<file path="src/rtl/lc3b_types.sv">
// Shared types for the LC-3b cache/memory interconnect: the Wishbone
// arbiter state encoding and an index-width helper for port vectors.
package lc3b_types;

    typedef enum logic {
        ARB_IDLE = 1'b0,
        ARB_BUSY = 1'b1
    } arb_state_t;

    function automatic int arb_idx_w(input int n);
        return (n > 1) ? $clog2(n) : 1;
    endfunction

endpackage

</file>
<file path="src/rtl/wb_arb_pick.sv">
// Combinational winner picker: round-robin starting just after the last-grant
// pointer, or fixed priority where the lowest requesting index wins.
module wb_arb_pick
    import lc3b_types::*;
#(
    parameter int N_PORTS = 2,
    parameter int IDX_W   = arb_idx_w(N_PORTS)
) (
    input  logic [N_PORTS-1:0] req_i,
    input  logic [IDX_W-1:0]   last_i,
    input  logic               rr_i,
    output logic [IDX_W-1:0]   win_o,
    output logic               vld_o
);

    logic [IDX_W-1:0] cand;

    // Scan candidates in search order; the first requester found wins.
    always_comb begin
        win_o = '0;
        vld_o = 1'b0;
        cand  = '0;
        for (int k = 0; k < N_PORTS; k++) begin
            cand = IDX_W'(rr_i ? (int'(last_i) + 1 + k) % N_PORTS : k);
            if (!vld_o && req_i[cand]) begin
                win_o = cand;
                vld_o = 1'b1;
            end
        end
    end

endmodule

</file>
<file path="src/rtl/wb_arbiter_n.sv">
// N-master to one-slave classic Wishbone arbiter with a registered grant.
// Define WB_ARB_TIMEOUT_EN to add a slave-timeout watchdog that retries the master.
module wb_arbiter_n
    import lc3b_types::*;
#(
    parameter int N_PORTS     = 2,
    parameter int ADDR_W      = 12,
    parameter int DATA_W      = 128,
    parameter int SEL_W       = 16,
    parameter int ROUND_ROBIN = 1,
    parameter int TIMEOUT     = 255
) (
    input  logic                      clk,
    input  logic                      rst_n,
    input  logic [N_PORTS-1:0]        m_cyc,
    input  logic [N_PORTS-1:0]        m_stb,
    input  logic [N_PORTS-1:0]        m_we,
    input  logic [N_PORTS*ADDR_W-1:0] m_adr,
    input  logic [N_PORTS*DATA_W-1:0] m_dat_m,
    input  logic [N_PORTS*SEL_W-1:0]  m_sel,
    output logic [N_PORTS-1:0]        m_ack,
    output logic [N_PORTS-1:0]        m_rty,
    output logic [DATA_W-1:0]         m_dat_s,
    output logic                      s_cyc,
    output logic                      s_stb,
    output logic                      s_we,
    output logic [ADDR_W-1:0]         s_adr,
    output logic [DATA_W-1:0]         s_dat_m,
    output logic [SEL_W-1:0]          s_sel,
    input  logic                      s_ack,
    input  logic                      s_rty,
    input  logic [DATA_W-1:0]         s_dat_s
);

    localparam int               IDX_W    = arb_idx_w(N_PORTS);
    localparam logic [IDX_W-1:0] LAST_RST = IDX_W'(N_PORTS - 1);

    arb_state_t        state_q, state_d;
    logic [IDX_W-1:0]  grant_q, grant_d;
    logic [IDX_W-1:0]  last_q, last_d;
    logic [N_PORTS-1:0] req;
    logic [IDX_W-1:0]  win;
    logic              win_vld;
    logic              busy;
    logic              tmo;
    logic              g_cyc, g_stb, g_we;
    logic [ADDR_W-1:0] g_adr;
    logic [DATA_W-1:0] g_dat;
    logic [SEL_W-1:0]  g_sel;

    assign req  = m_cyc & m_stb;
    assign busy = (state_q == ARB_BUSY);

    wb_arb_pick #(
        .N_PORTS (N_PORTS),
        .IDX_W   (IDX_W)
    ) u_pick (
        .req_i  (req),
        .last_i (last_q),
        .rr_i   (ROUND_ROBIN != 0),
        .win_o  (win),
        .vld_o  (win_vld)
    );

    always_comb begin
        g_cyc = 1'b0;
        g_stb = 1'b0;
        g_we  = 1'b0;
        g_adr = '0;
        g_dat = '0;
        g_sel = '0;
        for (int i = 0; i < N_PORTS; i++) begin
            if (grant_q == IDX_W'(i)) begin
                g_cyc = m_cyc[i];
                g_stb = m_stb[i];
                g_we  = m_we[i];
                g_adr = m_adr[i*ADDR_W +: ADDR_W];
                g_dat = m_dat_m[i*DATA_W +: DATA_W];
                g_sel = m_sel[i*SEL_W +: SEL_W];
            end
        end
    end

`ifdef WB_ARB_TIMEOUT_EN
    localparam int CNT_W = $clog2(TIMEOUT + 1);

    logic [CNT_W-1:0] cnt_q, cnt_d;

    // Counter sits at zero in IDLE, so every BUSY entry starts from a clean count.
    always_comb begin
        cnt_d = cnt_q;
        if (!busy) begin
            cnt_d = '0;
        end else if (!s_ack && !s_rty) begin
            cnt_d = cnt_q + 1'b1;
        end
    end

    always_ff @(posedge clk or negedge rst_n) begin
        if (!rst_n) begin
            cnt_q <= '0;
        end else begin
            cnt_q <= cnt_d;
        end
    end

    assign tmo = busy && !s_ack && !s_rty && (cnt_q == CNT_W'(TIMEOUT - 1));
`else
    logic unused_timeout;

    assign tmo            = 1'b0;
    assign unused_timeout = ^TIMEOUT;
`endif

    always_comb begin
        state_d = state_q;
        grant_d = grant_q;
        last_d  = last_q;
        case (state_q)
            ARB_IDLE: begin
                if (win_vld) begin
                    state_d = ARB_BUSY;
                    grant_d = win;
                end
            end
            ARB_BUSY: begin
                if (s_ack || s_rty || !g_cyc || tmo) begin
                    state_d = ARB_IDLE;
                    last_d  = grant_q;
                end
            end
            default: state_d = ARB_IDLE;
        endcase
    end

    always_ff @(posedge clk or negedge rst_n) begin
        if (!rst_n) begin
            state_q <= ARB_IDLE;
            grant_q <= '0;
            last_q  <= LAST_RST;
        end else begin
            state_q <= state_d;
            grant_q <= grant_d;
            last_q  <= last_d;
        end
    end

    // Slave side follows the granted master combinationally so an abort drops CYC at once.
    assign s_cyc   = busy & g_cyc;
    assign s_stb   = busy & g_cyc & g_stb;
    assign s_we    = busy & g_we;
    assign s_adr   = busy ? g_adr : '0;
    assign s_dat_m = busy ? g_dat : '0;
    assign s_sel   = busy ? g_sel : '0;
    assign m_dat_s = s_dat_s;

    always_comb begin
        m_ack = '0;
        m_rty = '0;
        if (busy) begin
            m_ack[grant_q] = s_ack;
            m_rty[grant_q] = (s_rty & ~s_ack) | tmo;
        end
    end

endmodule

</file>
<file path="config.mk">
export PLATFORM = asap7
export DESIGN_NAME = wb_arbiter_n
export DESIGN_NICKNAME = d
export VERILOG_FILES = /design/src/rtl/lc3b_types.sv /design/src/rtl/wb_arb_pick.sv /design/src/rtl/wb_arbiter_n.sv
export SDC_FILE = /design/constraint.sdc
export NUM_CORES = 1
export LEC_CHECK = 0
export ABC_AREA = 1
export BUFFER_PORTS_ARGS = -buffer_cell BUFx2_ASAP7_75t_R
export CORE_AREA = 1 1 24.3 24.5
export CORNER = BC
export DETAILED_ROUTE_END_ITERATION = 6
export DIE_AREA = 0 0 25.3 25.5
export PLACE_DENSITY = 0.39
export SLEW_MARGIN = 10
export SYNTH_ARGS = -nofsm -noshare
export SYNTH_HDL_FRONTEND = slang
export SYNTH_HIERARCHICAL = 1
export SYNTH_MINIMUM_KEEP_SIZE = 0
export SYNTH_SLANG_ARGS = --single-unit
</file>
<file path="constraint.sdc">
# times in ps, capacitances in fF
create_clock -name clk -period 160 [get_ports clk]
set_input_delay 32 -clock clk [delete_from_list [all_inputs] [get_ports clk]]
set_output_delay 32 -clock clk [all_outputs]
set_load 5 [all_outputs]
</file>
After elaboration in Yosys (flattened, before gate mapping)
Index checks and enable logic that the tools add are counted.
{ "word_totals": {"register_bits": 3, "out_inout_bits": 291} }
{ "op_classes": {"n_lt_le_gt_ge": 4, "muxes": 24, "n_addsub": 2, "n_bitwise": 9, "reduce_logical": 8} }
{ "op_table": {"columns": ["cell", "count"], "rows": [
  ["2-to-1 mux 128 bit", 2],
  ["2-to-1 mux 16 bit", 2],
  ["2-to-1 mux 12 bit", 2],
  ["2-to-1 mux 1 bit", 14],
  ["bitwise AND 2 bit", 3],
  ["< comparator 1 x 2 -> 1 bit (second input constant)", 3],
  ["bitwise AND 1 bit", 4],
  ["2-to-1 mux 2 bit", 2],
  ["AND reduction 2 bit", 2],
  ["adder 1 bit (second input constant)", 2],
  ["logical AND 1 bit", 2],
  ["logical NOT 1 bit", 2],
  ["logical OR 1 bit", 2],
  ["NOT 1 bit", 2],
  ["case mux 1 bit (2 select lines)", 1],
  ["demux 1 bit (select 1 bit)", 1],
  [">= comparator 1 bit (second input constant)", 1]
]} }

Longest topological paths before layout
Gate-level depths: netlist of the first run.
{ "depth": {"depth_word": 9, "mapped_depth": 6, "ltp_nobuf": 5} }

Hierarchy
Netlist of the first run, hierarchy kept.
{ "modules_own_cells": {"columns": ["module", "seq_area_each_um2", "cells_per_inst", "instances", "area_per_inst_um2"], "rows": [
  ["wb_arbiter_n", 1.137, 356, 1, 39.701],
  ["wb_arb_pick", 0.000, 5, 1, 0.394]
]} }

Worst setup path after synthesis of the first run
Ideal clock, no wire load.
{ "synth_path": {"kind": "register to output", "startpoint": "reg state_q (netlist: busy)", "endpoint": "out s_dat_m[110]", "t_arrival_ps": 146.2, "t_required_ps": 128.0, "stages_incl_launch_ff": 5, "slack_ps": -18.2, "n_path_buf": 2, "path_cell_list": "DFFASRHQNx1 -> NOR2x2 -> BUFx4f -> BUFx3 -> AO22x1"} }
{ "synth_between": {"elab_chain_len": 1} }
{ "synth_lines": {"columns": ["item", "line_no", "source"], "rows": [
  ["start, declared", "wb_arbiter_n.sv:38", "arb_state_t state_q, state_d;"],
  ["start signal, assigned", "wb_arbiter_n.sv:142", "state_q <= state_d;"],
  ["2-to-1 mux 128 bit", "wb_arbiter_n.sv:153", "assign s_dat_m = busy ? g_dat : '0;"],
  ["end, declared", "wb_arbiter_n.sv:28", "output logic [DATA_W-1:0] s_dat_m,"]
]} }
No other way between the ends.

Worst setup path after layout of the first run
{ "layout_path": {"startpoint": "reg grant_q", "endpoint": "out s_dat_m[59]"} }
{ "layout_between": {"elab_chain_len": 2} }
{ "layout_lines": {"columns": ["item", "line_no", "source"], "rows": [
  ["start, declared", "wb_arbiter_n.sv:39", "logic [IDX_W-1:0] grant_q, grant_d;"],
  ["start signal, assigned", "wb_arbiter_n.sv:143", "grant_q <= grant_d;"],
  ["2-to-1 mux 128 bit", "wb_arbiter_n.sv:73", "if (grant_q == IDX_W'(i)) begin"],
  ["2-to-1 mux 128 bit", "wb_arbiter_n.sv:153", null]
]} }
No other way between the ends.

==> results of run 1 <==
worst paths after layout:
kind / from / depth (start not counted) / end / slack [ps]
worst max-delay path: grant_q / 8 / s_dat_m[59] / -77
worst min-delay path: rst_n / 2 / grant_q / 8
worst max register to register: grant_q / 7 / last_q / 23
worst min register to register: last_q / 3 / last_q / 48
max in group asynchronous: rst_n / 2 / last_q / 135
min in group clk: s_rty / 5 / last_q / 34
flip-flops by register name, summed over array words and instances (netlist names):
register,cells
busy,1
grant_q,1
last_q,1
critical path, delay by kind of cell (launching register included):
| kind | cells | cell delay, ps |
|---|---|---|
| DFF | 1 | 44 |
| and+or+nand+nor | 1 | 12 |
| AOI/OAI and AO/OA | 1 | 19 |
| buffers and inverters | 6 | 89 |
metal layers:
metal  track usage [%]  vias up
M1                   -     1996
M2                8.11     2547
M3                7.34      617
M4                3.36      363
M5                2.43      136
M6                2.36       12
M7                   0        -
cell families (layout without fill, tap and decap cells):
family                 count (synthesis)  after routing  synth area share [%]
AOI/OAI and AO/OA                    165            165                  57.5
buffers and inverters                171            550                  34.5
DFF                                    3              3                  2.84
other                                  1              4                 0.109
and+or+nand+nor                       21             21                  5.05
timing repair:
item,in CTS,in global routing
setup buffers,7,14
gates resized for setup,253,157
endpoints found under the setup margin,163,163
hold buffers,1,0
hold endpoints to repair,3,0
pin swaps,49,15
gates cloned,13,2
power by group:
part           internal (mW)  switching (mW)  leakage, nW
combinational          0.865           0.726         59.8
clock                 0.0921          0.0173        0.500
sequential            0.0295         0.00278        0.329
total                  0.986           0.746         60.6
placed cells by master (no fill, tap or decap), drive strengths merged:
cell type	n
AO21	3
DFFASRHQN	3
AOI21	2
INV	8
OR2	1
NAND3	1
OA21	1
OAI21	2
AO22	157
AND3	3
NOR2	5
NAND2	4
TIEHI	4
BUF	542
AND2	7
final cells by class:
class / count / area [um^2]
Tie cell: 4 / 0.175
Clock buffer: 4 / 0.598
Inverter: 8 / 0.496
Fill cell: 2106 / 455
Multi-Input combinational cell: 186 / 25.8
Sequential cell: 3 / 1.14
Tap cell: 172 / 5.02
Timing Repair Buffer: 538 / 52.1
==> metrics.csv, run 1 <==
stage,metric,value,unit
worst_setup_path,crit path DAT,205,ps
timing,setup_tns,-10969,ps
grt,first-pass GRT wire length,3580,um
clocking,clock root buffer master,BUFx8,
routing,M3 WL,948,um
place,hpwl dp,2240,um
logic_synthesis,top-count cell post-synth,BUFx2,
clocking,TritonCTS clock tree,done,
final_layout,n_diodes,0,
floorplan,die area,645,um^2
final_layout,Final Util,15.8,%
final_layout,design area,85.3,um^2
place,Place WS,-50.4,ps
timing,worst hold slack,7.58,ps
logic_synthesis,yosys warns,33,
grt,total track usage,4.52,%
clocking,Skew-Pair Late Insertion Delay,31,ps
timing,Max Fclk,4220,MHz
logic_synthesis,top post-synthesis cells by area,"AO22x2, BUFx2, AO22x1, BUFx6f, DFFASRHQNx1",
floorplan,initial core utilization,7.42,%
timing,final worst path period share,148,%
logic_synthesis,"Cell Area, Synth",40.1,um^2
routing,detailed-route via count,5671,
grt,vias in the first global route,5688,
routing,post-route ant nets,0,
logic_synthesis,cell taking the most area after synthesis,AO22x2,
final_layout,nets,1194,
clocking,Clock transition at path regs,6,ps
logic_synthesis,register bit total from synthesis,3,
outcome,failing checks,negative setup slack,
floorplan,Ports,741,
routing,Top Layer Used,M7,
clocking,CTS Buffer Depth,2,
logic_synthesis,Syn Inst Count,361,
final_layout,area grow syn2layout,113,%
timing,Final WS setup,-77.1,ps
place,GP Congestion,0.600,
routing,first drt pass iteration count,4,
place,placed cell count,881,
worst_setup_path,"Max FO, Critical Path",8,
worst_setup_path,worst path cell trace,BUFx6f -> INVx8 -> NOR2x2 -> BUFx12f -> BUFx3 -> BUFx12f -> AO22x2 -> BUFx6f,
final_layout,Finished Layout Cells,915,
routing,via-per-instance ratio,6.20,
pwr,Worst IR Drop VDD,3.55,mV
logic_synthesis,top_reg_cell synth,DFFASRHQNx1,
floorplan,die width,25.3,um
logic_synthesis,"Distinct cells, synth",23,
logic_synthesis,"Avg Cell Area, Syn",0.111,um^2
logic_synthesis,Yosys top cell area share,40.7,%
timing,RSZ-0062 raised after global routing,true,
logic_synthesis,Synth top cells by count,"BUFx2, AO22x2, AO22x1",
logic_synthesis,"Seq/Total Area, Yosys",2.84,%
routing,WL/cell,2.95,um
job,max-cap violations,0,
grt,maximum number of pins on one net before global-route repair,35,
timing,max_slew headroom,85.5,%
worst_setup_path,CP Capture Type,output port,
floorplan,die height,25.5,um
routing,M2 Wirelength,835,um
timing,Setup Viol. Count Final,163,
timing,min Tclk post-route,237,ps
routing,Initial DRC Count,42,
logic_synthesis,Post-synth ARST share,100,%
worst_setup_path,Critical-path top delay cell,DFFASRHQNx1,
floorplan,Core Region,540,um^2
timing,Clock Skews,0.323,ps
floorplan,Site Rows,86,
timing,max-slew violations,0,
pwr,Static Leakage,60.6,nW
clocking,H-Tree Depth,1,
routing,drc violations,0,
clocking,Num CTS Buffers,3,
outcome,run status,"complete, but fails checks",
grt,global route overflow,0,
worst_setup_path,CP max stage delay,44,ps
pwr,pwr/cell area,20300,nW/um^2
pwr,Power Total,1.73,mW
place,post-place instance area,70.8,um^2
final_layout,share of cells above drive strength 1,96.0,%
clocking,clock sinks,3,
timing,final-report hold violation count,0,
worst_setup_path,Worst Path Required,128,ps
worst_setup_path,Setup CP Type,flop to output port,
worst_setup_path,Critical Path Start Type,flop,
min_path,worst min path class,input port to asynchronous set/reset pin,
routing,routed wl M4,458,um
routing,Detailed Route WL,2700,um
place,PortBufs,484,
timing,slew of the pin with the lowest slew margin,46.3,ps
Power figures use the tool's default switching activity.
==> inputs of run 2 (changes only) <==
- GPL_TIMING_DRIVEN: not set -> 0
- PLACE_DENSITY: 0.39 -> 0.47
==> metrics.csv, run 2 (same netlist as run 1, synthesis figures left out) <==
stage,metric,value,unit
pwr,Net Sw Power,0.934,mW
pwr,Sw Share,43.6,%
timing,Clock Skews,0.285,ps
timing,min Tclk post-route,236,ps
floorplan,Core Region,540,um^2
pwr,Clk pwr share,5.1,%
floorplan,die width,25.3,um
outcome,run status,"complete, but fails checks",
worst_setup_path,Critical-path top delay cell,DFFASRHQNx1,
clocking,Num CTS Buffers,3,
place,PortBufs,612,
worst_setup_path,Worst path top cell family by delay,buffers and inverters,
pwr,Power Total,2.14,mW
final_layout,nets,1470,
worst_setup_path,worst path cell trace,BUFx6f -> INVx8 -> NOR2x2 -> BUFx12f -> BUFx12f -> BUFx12f -> AO22x2 -> BUFx6f,
routing,first drt pass iteration count,3,
floorplan,initial core utilization,7.42,%
clocking,Skew-Pair Late Insertion Delay,31,ps
routing,routed wl M4,602,um
routing,M3 WL,1270,um
grt,total track usage,5.78,%
worst_setup_path,Critical Path Start Type,flop,
floorplan,die height,25.5,um
grt,maximum number of pins on one net before global-route repair,11,
routing,Detailed Route WL,3410,um
timing,RSZ-0062 raised after global routing,true,
worst_setup_path,most frequent cell on the critical path,BUFx12f,
routing,M2 Wirelength,1090,um
timing,slew of the pin with the lowest slew margin,35.0,ps
timing,max-slew violations,0,
final_layout,area grow syn2layout,172,%
job,max-cap violations,0,
final_layout,share of cells above drive strength 1,97.3,%
timing,Final WS setup,-76.5,ps
place,GP Congestion,0.599,
min_path,worst min path class,input port to asynchronous set/reset pin,
floorplan,die area,645,um^2
worst_setup_path,CP max stage delay,40,ps
clocking,CTS Buffer Depth,2,
timing,setup_tns,-11390,ps
outcome,failing checks,negative setup slack,
routing,via-per-instance ratio,6.10,
worst_setup_path,Worst Path Required,128,ps
floorplan,Site Rows,86,
pwr,Worst IR Drop VDD,3.53,mV
grt,first-pass GRT wire length,4570,um
final_layout,most frequent cells in the layout,"BUFx2, AO22x2, BUFx6f",
worst_setup_path,"Max FO, Critical Path",6,
worst_setup_path,CP Capture Type,output port,
place,hpwl dp,2940,um
timing,Setup Viol. Count Final,163,
pwr,Static Leakage,77.5,nW
worst_setup_path,CP bufs+invs,6,
final_layout,"commonest non-fill, non-tap cell in the layout",BUFx2,
pwr,pwr/cell area,19600,nW/um^2
final_layout,FILL cells,2172,
place,Place WS,-62.3,ps
timing,max_slew headroom,89.1,%
grt,global route overflow,0,
clocking,clock sinks,3,
final_layout,Final Util,20.2,%
clocking,TritonCTS clock tree,done,
routing,post-route ant nets,0,
routing,WL/cell,2.86,um
worst_setup_path,Setup CP Type,flop to output port,
pwr,Sequential Power Share,1.5,%
routing,detailed-route via count,7261,
timing,Max Fclk,4230,MHz
grt,vias in the first global route,7514,
routing,Initial DRC Count,56,
worst_setup_path,crit path DAT,204,ps
clocking,Clock transition at path regs,7,ps
floorplan,Ports,741,
clocking,H-Tree Depth,1,
pwr,combinational group share of total power,93.3,%
routing,drc violations,0,
timing,final worst path period share,148,%
clocking,clock root buffer master,BUFx8,
final_layout,n_diodes,0,
timing,final-report hold violation count,0,
pwr,Int Power,1.21,mW
[run 2: cell types whose count changed in the layout (fill, tap and decap cells not counted)]
cell     delta
BUFx3      +21
BUFx12f     +4
AND3x4      +2
AO22x1      -2
BUFx2     +221
AO22x2      +2
INVx4       +1
INVx3       -1
AND3x2      -2
BUFx6f     +31
BUFx4       -1
[run 2: final cells by class]
type | count | area, um^2 | area share [%]
plain buffers | 159 | 15.1 | 13.8
clock buffers | 4 | 0.598 | 0.549
inverters | 8 | 0.510 | 0.468
multi-input cells | 186 | 26.0 | 23.9
flip-flops and latches | 3 | 1.14 | 1.04
well taps | 172 | 5.02 | 4.60
tie cells | 4 | 0.175 | 0.161
repair buffers | 655 | 60.4 | 55.4
[run 2: power groups by stage]
stage,Combinational [mW],Sequential (mW),Clock (mW)
after floorplan,0.950,0.0345,0
after global placement,1.51,0.0349,0
after detailed placement,1.50,0.0350,0
after CTS,1.96,0.0337,0.111
after global routing,2.05,0.0335,0.113
final,2.00,0.0331,0.110
[run 2: final timing paths]
check,cells past startpoint,endpoint,slack [ps],start
worst min register to register,3,last_q,49,last_q
min in group clk,5,last_q,34,s_ack
worst max register to register,8,last_q,17,grant_q
max in group asynchronous,2,last_q,136,rst_n
worst max-delay path,8,s_dat_m[37],-76,grant_q
worst min-delay path,2,busy,7,rst_n
[run 2: through the flow]
step | instances | hold WS (ps) | instance area [um^2]
after CTS | 1184 | 7.84 | 107
after floorplan | 364 | 6.21 | 40.9
after detailed placement | 1148 | 28.1 | 90.5
after global routing | 1191 | 8.75 | 109
after global placement | 1148 | 28.3 | 90.5
final | 1191 | 7.05 | 109
[run 2: timing repair]
item,4_1_cts,5_1_grt
gates resized for setup,466,44
pin swaps,60,24
setup buffers,16,12
setup endpoints to repair,163,163
gates cloned,16,3
hold buffers,1,0
hold endpoints to repair,3,0
[run 2: per-layer routing]
layer / global-route usage, % / up-vias / share of wire, %
M5: 3.68 / 4 / 13
M6: 0.0677 / 4 / 0.12
M7: 0 / - / 0
M2: 10.8 / 3305 / 32
M4: 4.72 / 471 / 18
M3: 9.67 / 929 / 37
M1: - / 2548 / -
==> inputs of run 3 (changes only) <==
- SKIP_LAST_GASP: not set -> 1
==> metrics.csv, run 3 (same netlist as run 1, synthesis figures left out) <==
stage,metric,value,unit
floorplan,die area,645,um^2
timing,final worst path period share,149,%
final_layout,"commonest non-fill, non-tap cell in the layout",BUFx2,
floorplan,die width,25.3,um
place,PortBufs,612,
timing,max-slew violations,0,
pwr,Sw Share,43.6,%
routing,detailed-route via count,7237,
final_layout,multi-input logic area,26.0,um^2
grt,vias in the first global route,7495,
final_layout,FF/Latch Area,1.14,um^2
worst_setup_path,reg2reg path depth,8,
worst_setup_path,Critical R2R Launch,grant_q,
worst_setup_path,"Max FO, Critical Path",10,
clocking,clock sinks,3,
floorplan,initial core utilization,7.42,%
routing,via-per-instance ratio,6.07,
job,max-cap violations,0,
final_layout,area grow syn2layout,172,%
timing,min Tclk post-route,238,ps
pwr,Net Sw Power,0.932,mW
pwr,Clk pwr share,5.1,%
routing,Initial DRC Count,68,
pwr,Power Total,2.14,mW
worst_setup_path,r2r endpoint,last_q,
final_layout,share of cells above drive strength 1,97.3,%
clocking,Clock transition at path regs,6,ps
pwr,combinational group share of total power,93.3,%
final_layout,nets,1472,
clocking,CTS Buffer Depth,2,
worst_setup_path,worst path cell trace,BUFx6f -> BUFx6f -> NOR2x2 -> BUFx6f -> BUFx3 -> AO22x2 -> BUFx3,
floorplan,Ports,741,
worst_setup_path,CP max stage delay,41,ps
worst_setup_path,Critical-path top delay cell,DFFASRHQNx1,
floorplan,Site Rows,86,
place,GP Congestion,0.599,
timing,Clock Skews,0.407,ps
routing,first drt pass iteration count,3,
routing,post-route ant nets,0,
final_layout,n_diodes,0,
worst_setup_path,Worst Path Required,128,ps
worst_setup_path,Setup CP Type,flop to output port,
place,hpwl dp,2940,um
routing,Detailed Route WL,3420,um
worst_setup_path,CP Capture Type,output port,
min_path,worst min path class,input port to asynchronous set/reset pin,
pwr,Int Power,1.20,mW
pwr,Sequential Power Share,1.6,%
routing,drc violations,0,
timing,max_slew headroom,86.6,%
routing,WL/cell,2.87,um
clocking,Skew-Pair Late Insertion Delay,31,ps
worst_setup_path,worst reg2reg setup slack,15,ps
clocking,H-Tree Depth,1,
grt,maximum number of pins on one net before global-route repair,11,
outcome,failing checks,negative setup slack,
worst_setup_path,most frequent cell on the critical path,BUFx6f,
final_layout,FILL cells,2181,
place,Place WS,-62.3,ps
outcome,run status,"complete, but fails checks",
floorplan,Core Region,540,um^2
timing,RSZ-0062 raised after global routing,true,
timing,Final WS setup,-78.0,ps
pwr,pwr/cell area,19600,nW/um^2
final_layout,design area,109,um^2
pwr,Worst IR Drop VDD,3.17,mV
place,post-place instance area,90.5,um^2
timing,Setup Viol. Count Final,163,
clocking,TritonCTS clock tree,done,
worst_setup_path,Critical Path Start Type,flop,
clocking,clock root buffer master,BUFx8,
timing,Max Fclk,4200,MHz
final_layout,most frequent cells in the layout,"BUFx2, AO22x2, BUFx6f",
clocking,Num CTS Buffers,3,
final_layout,Final Util,20.2,%
worst_setup_path,Worst Setup SP,grant_q,
floorplan,die height,25.5,um
timing,final-report hold violation count,0,
grt,total track usage,5.78,%
grt,global route overflow,0,
worst_setup_path,crit path DAT,206,ps
pwr,Static Leakage,77.9,nW
grt,first-pass GRT wire length,4580,um
worst_setup_path,critical path endpoint,s_dat_m[31],
timing,slew of the pin with the lowest slew margin,42.8,ps
run 3: cell types whose count changed in the layout (fill, tap and decap cells not counted), sizes merged:
cell | before | now
BUF | 818 | 820
run 3: per-stage QoR:
step,TNS (ps),hold WS [ps],std cells
after CTS,-11763,7.84,1184
after floorplan,-1676,6.21,364
after detailed placement,-7620,28.1,1148
final,-11727,7.51,1193
after global routing,-13048,9.42,1193
after global placement,-7610,28.3,1148
run 3: what timing repair did:
| item | CTS | global route |
|---|---|---|
| hold buffers | 1 | 0 |
| cloned | 16 | 2 |
| setup buffers | 16 | 15 |
| setup endpoints to repair | 163 | 163 |
| resized for setup | 431 | 84 |
| pin swaps | 59 | 13 |
| hold endpoints to repair | 3 | 0 |
run 3: how the worst min path moves through the flow:
stage | end | slack [ps] | startpoint
finish | busy | 8 | rst_n
global route | grant_q | 9 | rst_n
CTS | grant_q | 8 | rst_n
detailed placement | busy | 28 | rst_n
global placement | busy | 28 | rst_n
floorplan | last_q | 6 | rst_n
run 3: layer usage:
layer	vias to the layer above	routed length (um)	global-route usage, %
M1	2552	-	-
M2	3284	1090	10.8
M3	924	1280	9.70
M4	471	601	4.69
M5	2	444	3.68
M6	4	3	0.0677
M7	-	0	0
run 3: area by class of cell:
cell class	count	share of cell area [%]
inverter	8	0.454
tap	172	4.59
tie	4	0.160
sequential	3	1.04
clock buffer	4	0.547
timing repair buffer	657	55.5
multi-input combinational	186	23.8
buffer	159	13.9
run 3: power by group through the flow:
| stage | registers [mW] | clock network (mW) | logic [mW] |
|---|---|---|---|
| final | 0.0338 | 0.110 | 1.99 |
| after global routing | 0.0343 | 0.112 | 2.05 |
| after CTS | 0.0337 | 0.111 | 1.94 |
| after detailed placement | 0.0350 | 0 | 1.50 |
| after global placement | 0.0349 | 0 | 1.51 |
| after floorplan | 0.0345 | 0 | 0.950 |
run 3: critical path: cells and delay by family, from the launching register on:
| family | cells | cell delay (ps) |
|---|---|---|
| flip-flops | 1 | 41 |
| buffers and inverters | 5 | 92 |
| AO/OA/AOI/OAI | 1 | 21 |
| AND/OR/NAND/NOR | 1 | 8 |
